<file path="src/rtl/load_align_unit_if.sv">
// rtl/load_align_unit_if.sv - request/result handshake bundle for the load align unit.
interface load_align_unit_if #(
  parameter int DATA_W = 32
);
  localparam int OFF_W = $clog2(DATA_W / 8);

  logic              i_valid;
  logic              o_ready;
  logic [OFF_W-1:0]  i_byte_offset;
  logic [1:0]        i_size;
  logic              i_signed;
  logic [DATA_W-1:0] i_rdata;
  logic              o_valid;
  logic              i_ready;
  logic [DATA_W-1:0] o_data;
  logic              o_misaligned;

  modport slave (
    input  i_valid, i_byte_offset, i_size, i_signed, i_rdata, i_ready,
    output o_ready, o_valid, o_data, o_misaligned
  );

  modport master (
    output i_valid, i_byte_offset, i_size, i_signed, i_rdata, i_ready,
    input  o_ready, o_valid, o_data, o_misaligned
  );
endinterface

</file>
<file path="src/rtl/load_align_unit.sv">
// rtl/load_align_unit.sv - extracts, aligns and extends a load field into a one-deep result register.
module load_align_unit #(
  parameter int DATA_W = 32,
  parameter int CNT_W  = 8
) (
  input  logic               i_clk,
  input  logic               i_rst_n,
  load_align_unit_if.slave   bus,
  input  logic               i_cnt_clr,
  output logic [CNT_W-1:0]   o_misalign_cnt
);
  localparam int OFF_W = $clog2(DATA_W / 8);

  logic              valid_q;
  logic              mis_q;
  logic [DATA_W-1:0] data_q;
  logic [CNT_W-1:0]  cnt_q;

  logic              ready;
  logic              accept;
  logic [DATA_W-1:0] shifted;
  logic [DATA_W-1:0] mask;
  logic              sign;
  logic [DATA_W-1:0] field;
  logic              mis_d;
  logic [DATA_W-1:0] data_d;
  logic [CNT_W-1:0]  cnt_d;

  assign ready  = !valid_q || bus.i_ready;
  assign accept = bus.i_valid && ready;

  always_comb begin
    shifted = bus.i_rdata >> {bus.i_byte_offset, 3'b000};
    mask    = '1;
    mis_d   = 1'b0;
    case (bus.i_size)
      2'b00: begin
        mask  = DATA_W'(8'hFF);
        mis_d = 1'b0;
      end
      2'b01: begin
        mask  = DATA_W'(16'hFFFF);
        mis_d = bus.i_byte_offset[0];
      end
      2'b10: begin
        mask  = DATA_W'(32'hFFFF_FFFF);
        mis_d = (bus.i_byte_offset & OFF_W'(3)) != '0;
      end
      default: begin
        mask  = '1;
        mis_d = bus.i_byte_offset != '0;
      end
    endcase
    // Field MSB is the top set bit of the mask; full-width loads never extend.
    sign   = bus.i_signed && (bus.i_size != 2'b11) && (|(shifted & mask & ~(mask >> 1)));
    field  = sign ? (shifted | ~mask) : (shifted & mask);
    data_d = mis_d ? '0 : field;

    cnt_d = cnt_q;
    if (i_cnt_clr) begin
      cnt_d = '0;
    end else if (accept && mis_d && (cnt_q != '1)) begin
      cnt_d = cnt_q + CNT_W'(1);
    end
  end

  always_ff @(posedge i_clk or negedge i_rst_n) begin
    if (!i_rst_n) begin
      valid_q <= 1'b0;
      mis_q   <= 1'b0;
      data_q  <= '0;
      cnt_q   <= '0;
    end else begin
      cnt_q <= cnt_d;
      if (accept) begin
        valid_q <= 1'b1;
        mis_q   <= mis_d;
        data_q  <= data_d;
      end else if (bus.i_ready) begin
        valid_q <= 1'b0;
      end
    end
  end

  assign bus.o_ready     = ready;
  assign bus.o_valid     = valid_q;
  assign bus.o_data      = data_q;
  assign bus.o_misaligned = mis_q;
  assign o_misalign_cnt  = cnt_q;
endmodule

</file>
<file path="src/flat_wrapper.sv">
// flat-port wrapper written by rule: the top's interface ports become plain ports
module load_align_unit_flat 
#(
  parameter int DATA_W = 32,
  parameter int CNT_W  = 8
)
  (i_clk, i_rst_n, i_cnt_clr, o_misalign_cnt, bus_i_valid, bus_i_byte_offset, bus_i_size, bus_i_signed, bus_i_rdata, bus_i_ready, bus_o_ready, bus_o_valid, bus_o_data, bus_o_misaligned);
  load_align_unit_if #(.DATA_W(DATA_W)) bus_i ();
  input  logic i_clk;
  input  logic i_rst_n;
  input  logic i_cnt_clr;
  output logic [CNT_W-1:0] o_misalign_cnt;
  input wire logic [$bits(bus_i.i_valid)-1:0] bus_i_valid;
  input wire logic [$bits(bus_i.i_byte_offset)-1:0] bus_i_byte_offset;
  input wire logic [$bits(bus_i.i_size)-1:0] bus_i_size;
  input wire logic [$bits(bus_i.i_signed)-1:0] bus_i_signed;
  input wire logic [$bits(bus_i.i_rdata)-1:0] bus_i_rdata;
  input wire logic [$bits(bus_i.i_ready)-1:0] bus_i_ready;
  output wire logic [$bits(bus_i.o_ready)-1:0] bus_o_ready;
  output wire logic [$bits(bus_i.o_valid)-1:0] bus_o_valid;
  output wire logic [$bits(bus_i.o_data)-1:0] bus_o_data;
  output wire logic [$bits(bus_i.o_misaligned)-1:0] bus_o_misaligned;
  assign bus_i.i_valid = bus_i_valid;
  assign bus_i.i_byte_offset = bus_i_byte_offset;
  assign bus_i.i_size = bus_i_size;
  assign bus_i.i_signed = bus_i_signed;
  assign bus_i.i_rdata = bus_i_rdata;
  assign bus_i.i_ready = bus_i_ready;
  assign bus_o_ready = bus_i.o_ready;
  assign bus_o_valid = bus_i.o_valid;
  assign bus_o_data = bus_i.o_data;
  assign bus_o_misaligned = bus_i.o_misaligned;
  load_align_unit #(.DATA_W(DATA_W), .CNT_W(CNT_W)) u_core (.i_clk(i_clk), .i_rst_n(i_rst_n), .bus(bus_i), .i_cnt_clr(i_cnt_clr), .o_misalign_cnt(o_misalign_cnt));
endmodule
</file>
<file path="config.mk">
export PLATFORM = ihp-sg13g2
export DESIGN_NAME = load_align_unit_flat
export DESIGN_NICKNAME = d
export VERILOG_FILES = /design/src/rtl/load_align_unit_if.sv /design/src/rtl/load_align_unit.sv /design/src/flat_wrapper.sv
export SDC_FILE = /design/constraint.sdc
export NUM_CORES = 1
export LEC_CHECK = 0
export ABC_AREA = 1
export BUFFER_PORTS_ARGS = -buffer_cell sg13g2_buf_2
export CAP_MARGIN = 5
export CORE_MARGIN = 20
export CORE_UTILIZATION = 45
export DETAILED_ROUTE_END_ITERATION = 6
export GPL_TIMING_DRIVEN = 0
export PLACE_DENSITY = 0.71
export SLEW_MARGIN = 20
export SYNTH_ARGS = -nofsm -noshare
export SYNTH_HDL_FRONTEND = slang
export SYNTH_SLANG_ARGS = --single-unit
</file>
<file path="constraint.sdc">
create_clock -name i_clk -period 1.6 [get_ports i_clk]
set_input_delay 0.08 -clock i_clk [delete_from_list [all_inputs] [get_ports i_clk]]
set_output_delay 0.08 -clock i_clk [all_outputs]
set_load 0.01 [all_outputs]
</file>
Word-level counts from Yosys, hierarchy flattened
Index checks and enable logic that the tools add are counted.

Flip-flop bits (word level): 42. Input port bits: 42. Logic and storage cells: 34.

Add/subtract/negate cells: 1. Equality and inequality tests: 3. Shifts and indexed selects: 1. Muxes and demuxes: 8. Bitwise logic cells: 5. Reductions and logical operators: 12.

Operators with widths (number): bitwise AND 32 bit (2); 2-to-1 mux 32 bit (2); case mux 32 bit (2 select lines) (1); inverter 31 -> 32 bit (1); inverter 32 bit (1); OR 32 bit (1); OR reduction 32 bit (1); >> shifter 32 x 5 -> 32 bit (1); 2-to-1 mux 8 bit (2); adder 8 x 1 -> 8 bit (second input constant) (1); inequality test 8 bit (second input constant) (1); nonzero test 2 bit (3); logical AND 1 bit (5); equality test 2 x 1 -> 1 bit (second input constant) (1); zero test 2 bit (1); 2-to-1 mux 1 bit (2); inequality test 2 bit (second input constant) (1); case mux 1 bit (2 select lines) (1); zero test 1 bit (1); logical OR 1 bit (1).

Longest topological paths before layout
Depth in word-level cells: 8. Gate-level depth with buffers: 11. Depth with buffers taken out: 9.

Worst setup path after synthesis
OpenSTA, ideal clock, no wires.

Path type: register to register. From: reg u_core.cnt_q[0] (netlist: u_core.o_misalign_cnt[0]). To: reg u_core.cnt_q[6] (netlist: u_core.o_misalign_cnt[6]). Setup time: 118 ps. Arrival time: 869 ps. Data required time: 1482 ps. Setup slack: 613 ps. Cell stages (with the launch flop): 9. Path through: dfrbpq_1 nand2_1 nor2b_2 nand2_1 nor2b_2 nand3_1 nand2_2 nand2_1 mux2_1.

Longest elaborated chain between the ends: 3.

RTL lines: from (decl) (RTL line load_align_unit.sv:17) `logic [CNT_W-1:0] cnt_q;`; from (signal assigned) (RTL line load_align_unit.sv:74) `cnt_q <= cnt_d;`; adder 8 x 1 -> 8 bit / inequality test 8 bit (equally long branches) (RTL line load_align_unit.sv:63, load_align_unit.sv:62); 2-to-1 mux 8 bit / logical AND 1 bit (equally long branches) (RTL line load_align_unit.sv:62) `end else if (accept && mis_d && (cnt_q != '1)) begin`; 2-to-1 mux 8 bit / nonzero test 2 bit (equally long branches).

Parallel ways exist; a longest one is shown, timed or not. The select of a mux whose other input is x is not followed. A chain may end at the register's enable or synchronous reset.

Worst setup path after layout
From: reg u_core.valid_q (netlist: u_core.bus.o_valid). To: reg u_core.data_q[7] (netlist: u_core.bus.o_data[7]).

Longest elaborated chain between the ends: 3.

RTL lines: from (decl) (RTL line load_align_unit.sv:14) `logic valid_q;`; from (signal assigned) (RTL line load_align_unit.sv:69) `valid_q <= 1'b0;`; from (signal assigned) (RTL line load_align_unit.sv:76) `valid_q <= 1'b1;`; from (signal assigned) (RTL line load_align_unit.sv:80) `valid_q <= 1'b0;`; zero test 1 bit (RTL line load_align_unit.sv:29) `assign ready = !valid_q || bus.i_ready;`; logical OR 1 bit (RTL line load_align_unit.sv:29); logical AND 1 bit (RTL line load_align_unit.sv:30) `assign accept = bus.i_valid && ready;`; to (signal assigned) (RTL line load_align_unit.sv:78) `data_q <= data_d;`; to (decl) (RTL line load_align_unit.sv:16) `logic [DATA_W-1:0] data_q;`.

No other way between the ends.

==> run summary <==
Std cell rows: 25
N_taps: 0
Routed Wire Length: 11.20 mm
Gpl congestion: 0.5376
Largest area contributor in the netlist: dfrbpq_1
Fin crit share: 0.9386
Post-synth top area share: 0.4586
GRT Total Usage: 0.07840
Critical path arrival: 1.60 ns
Crit Path Max Fanout: 8
Distinct cell type count after synthesis: 23
Filler cell count: 548
CTS tree: built
TritonCTS buffer count: 9
Clock buffer depth: 2
Total gr overflow: 0
Critical-path cell list: nand2b_1 -> nand2_2 -> buf_1 -> inv_4 -> buf_2 -> and2_1 -> buf_4 -> buf_8 -> buf_1 -> nand3_1 -> o21ai_1
Die Width: 139.9 um
Num ports: 85
Flops & latches, synth: 42
Slew @ Worst Pin: 0.2450 ns
NetSw: 499.4 uW
Final Util: 0.5950
R2R Setup Slk: 0.1 ns
Initial core utilization: 0.4779
Post-CTS Hold Buffers: 0
Synth Instances: 320
Pin count of the biggest net entering global routing: 9
Die Ht: 139.9 um
Min Tclk post-route: 1.502 ns
Root Buffer: buf_4
Vias: 2,508
Rel. slew slack: 0.9023
Core Box Area: 9390 um2
CP max-delay cell: buf_1
P_leak: 0.2644 uW
Power per cell area: 438.1 nW/um2
Most frequent cell after synthesis: nand2_1
Min-Delay Path Class: in -> async
Delay-heaviest family, CP: buffers and inverters
Mapped cell area: 4487 um2
CTS Sinks: 42
Slew Viols, Final: 0
Synth area leaders: dfrbpq_1 (46%), nand2_1 (16%), o21ai_1 (6.3%), nand3_1 (5.1%), nor2_1 (4.7%)
Setup_tns: 0 ns
Average size of a mapped cell: 14.02 um2
First-pass GRT wire length: 16.81 mm
RSZ-0062 raised after global routing: false
Critical Path Sink Type: flip-flop
Post-synth top cells: nand2_1 (98), dfrbpq_1 (42), o21ai_1 (31)
Clk network pwr share: 0.189
ANT nets after route: 0
Sw frac: 0.2040
CP max stage delay: 0.19 ns
Setup violators final: 0
Flop pwr share: 0.646
# H-tree levels: 3
Total power: 2448 uW
Pins over their fanout limit: 0
Ys Warns: 1
CP Data Required Time: 1.70 ns
Internal power: 1948 uW
Die area: 19,560 um2
Most common cell on crit path: buf_1
Combinational share of power: 0.165
Critical Path Source Type: flip-flop
Syn Nets: 362
RR Endpoint: u_core.bus.o_data[7]$_DFFE_PN0P_
Max Clock Skew: 0.004316 ns
Area growth from synthesis to layout: 24.50%
DR DRC count: 0
Final #Nets: 481
Most used flip-flop cell after synthesis: dfrbpq_1
Setup CP Type: reg -> reg
Sequential area share after synthesis: 0.4586
Clock Latency Late Sink: 0.23 ns
Peak supply drop: 6.271 mV
Cells on worst reg2reg path: 11
Worst hold slack: 0.02580 ns
DR iter-0 viols: 150
FF-to-FF Start: u_core.bus.o_valid$_DFFE_PN0P_
WL per Instance: 25.28 um
Antenna diodes: 0
Max frequency: 0.6659 GHz
Routed vias/inst: 5.661
Post-CTS setup buffers: 0
Max Cap Violations: 0
Initial antenna violation count: 0
Drt first pass iters: 5
IO buf count: 83
Share of cells above drive strength 1: 0.2686
Vias in the first global route: 2,546
DP HPWL: 9.320 mm
Final Hold Fails: 0
Clock-pin slew on the worst setup and hold paths: 0.04 ns
Buf/Inv on CP: 6
Status: finished, final reports clean
[logic make-up (layout without fill, tap and decap cells)]
logic type / count (synthesis) / count (layout) / share of synthesized area
and+or+nand+nor: 189 / 189 / 0.3364
AOI/OAI and AO/OA: 45 / 45 / 0.09300
DFF: 42 / 42 / 0.4586
buffers and inverters: 36 / 159 / 0.07966
muxes: 8 / 8 / 0.03235
[registers in the layout, indices dropped and copies added (netlist names)]
name	count
u_core.bus.o_data	32
u_core.o_misalign_cnt	8
u_core.bus.o_misaligned	1
u_core.bus.o_valid	1
[layout by cell type (no fill, tap or decap), drive strengths merged]
cell type / instances
buf: 136
nand2: 103
dfrbpq: 42
o21ai: 31
nor2: 31
nand3: 25
inv: 23
nor3: 13
a21oi: 13
nand2b: 8
mux2: 8
nor2b: 6
and2: 2
nand4: 1
a21o: 1
[worst reg2reg max path: cells and delay by family, from the launching register on]
kind | cells | stage delay [ns]
compound gates | 1 | 0.06
buf+inv | 6 | 0.76
flops | 1 | 0.18
simple gates | 4 | 0.37
[worst max-delay path by stage]
| stage | from | end | cells after the start |
|---|---|---|---|
| global placement | bus_i_size[1] | u_core.bus.o_data[7]$_DFFE_PN0P_ | 10 |
| detailed placement | u_core.bus.o_valid$_DFFE_PN0P_ | u_core.bus.o_data[7]$_DFFE_PN0P_ | 11 |
| finish | u_core.bus.o_valid$_DFFE_PN0P_ | u_core.bus.o_data[7]$_DFFE_PN0P_ | 11 |
| CTS | u_core.bus.o_valid$_DFFE_PN0P_ | u_core.bus.o_data[7]$_DFFE_PN0P_ | 11 |
| global route | u_core.bus.o_valid$_DFFE_PN0P_ | u_core.bus.o_data[7]$_DFFE_PN0P_ | 11 |
| floorplan | u_core.o_misalign_cnt[0]$_DFFE_PN0P_ | u_core.o_misalign_cnt[6]$_DFFE_PN0P_ | 8 |
[power groups by stage]
| stage | Sequential, uW | Combinational, uW | Clock, uW |
|---|---|---|---|
| floorplan | 1620 | 183 | 0 |
| global placement | 1600 | 382 | 0 |
| detailed placement | 1600 | 407 | 0 |
| CTS | 1580 | 410 | 472 |
| global route | 1590 | 447 | 512 |
| finish | 1580 | 404 | 463 |
[per-stage QoR]
step | setup slack (ns) | instances | instance area (um2)
finish | 0.09832 | 443 | 5587
global route | 0.0006213 | 443 | 5587
CTS | 0.01051 | 443 | 5585
detailed placement | 0.04420 | 428 | 5421
global placement | 0.4979 | 403 | 5240
floorplan | 0.6130 | 320 | 4487
[final cells by class]
cell class | count | area (um2) | share of cell area
multi-input combinational | 242 | 2072 | 0.3709
sequential | 42 | 2058 | 0.3683
clock buffer | 9 | 130.6 | 0.02338
timing repair buffer | 108 | 936.2 | 0.1676
clock inverter | 6 | 32.66 | 0.005846
buffer | 19 | 248.6 | 0.04449
inverter | 17 | 108.9 | 0.01949
[routing by layer]
metal | vias to the layer above | track usage | wire (um)
Metal1 | 1310 | - | -
Metal2 | 1120 | 0.1907 | 5602
Metal3 | 74 | 0.1286 | 5182
Metal4 | 4 | 0.001910 | 398
Metal5 | - | 0 | 18
[repair_timing]
item / 4_1_cts / 5_1_grt
setup endpoints to repair: 0 / 18
gates resized for setup: 0 / 1
endpoints found under the hold margin: 0 / 0
(Power assumes the default switching activity.)
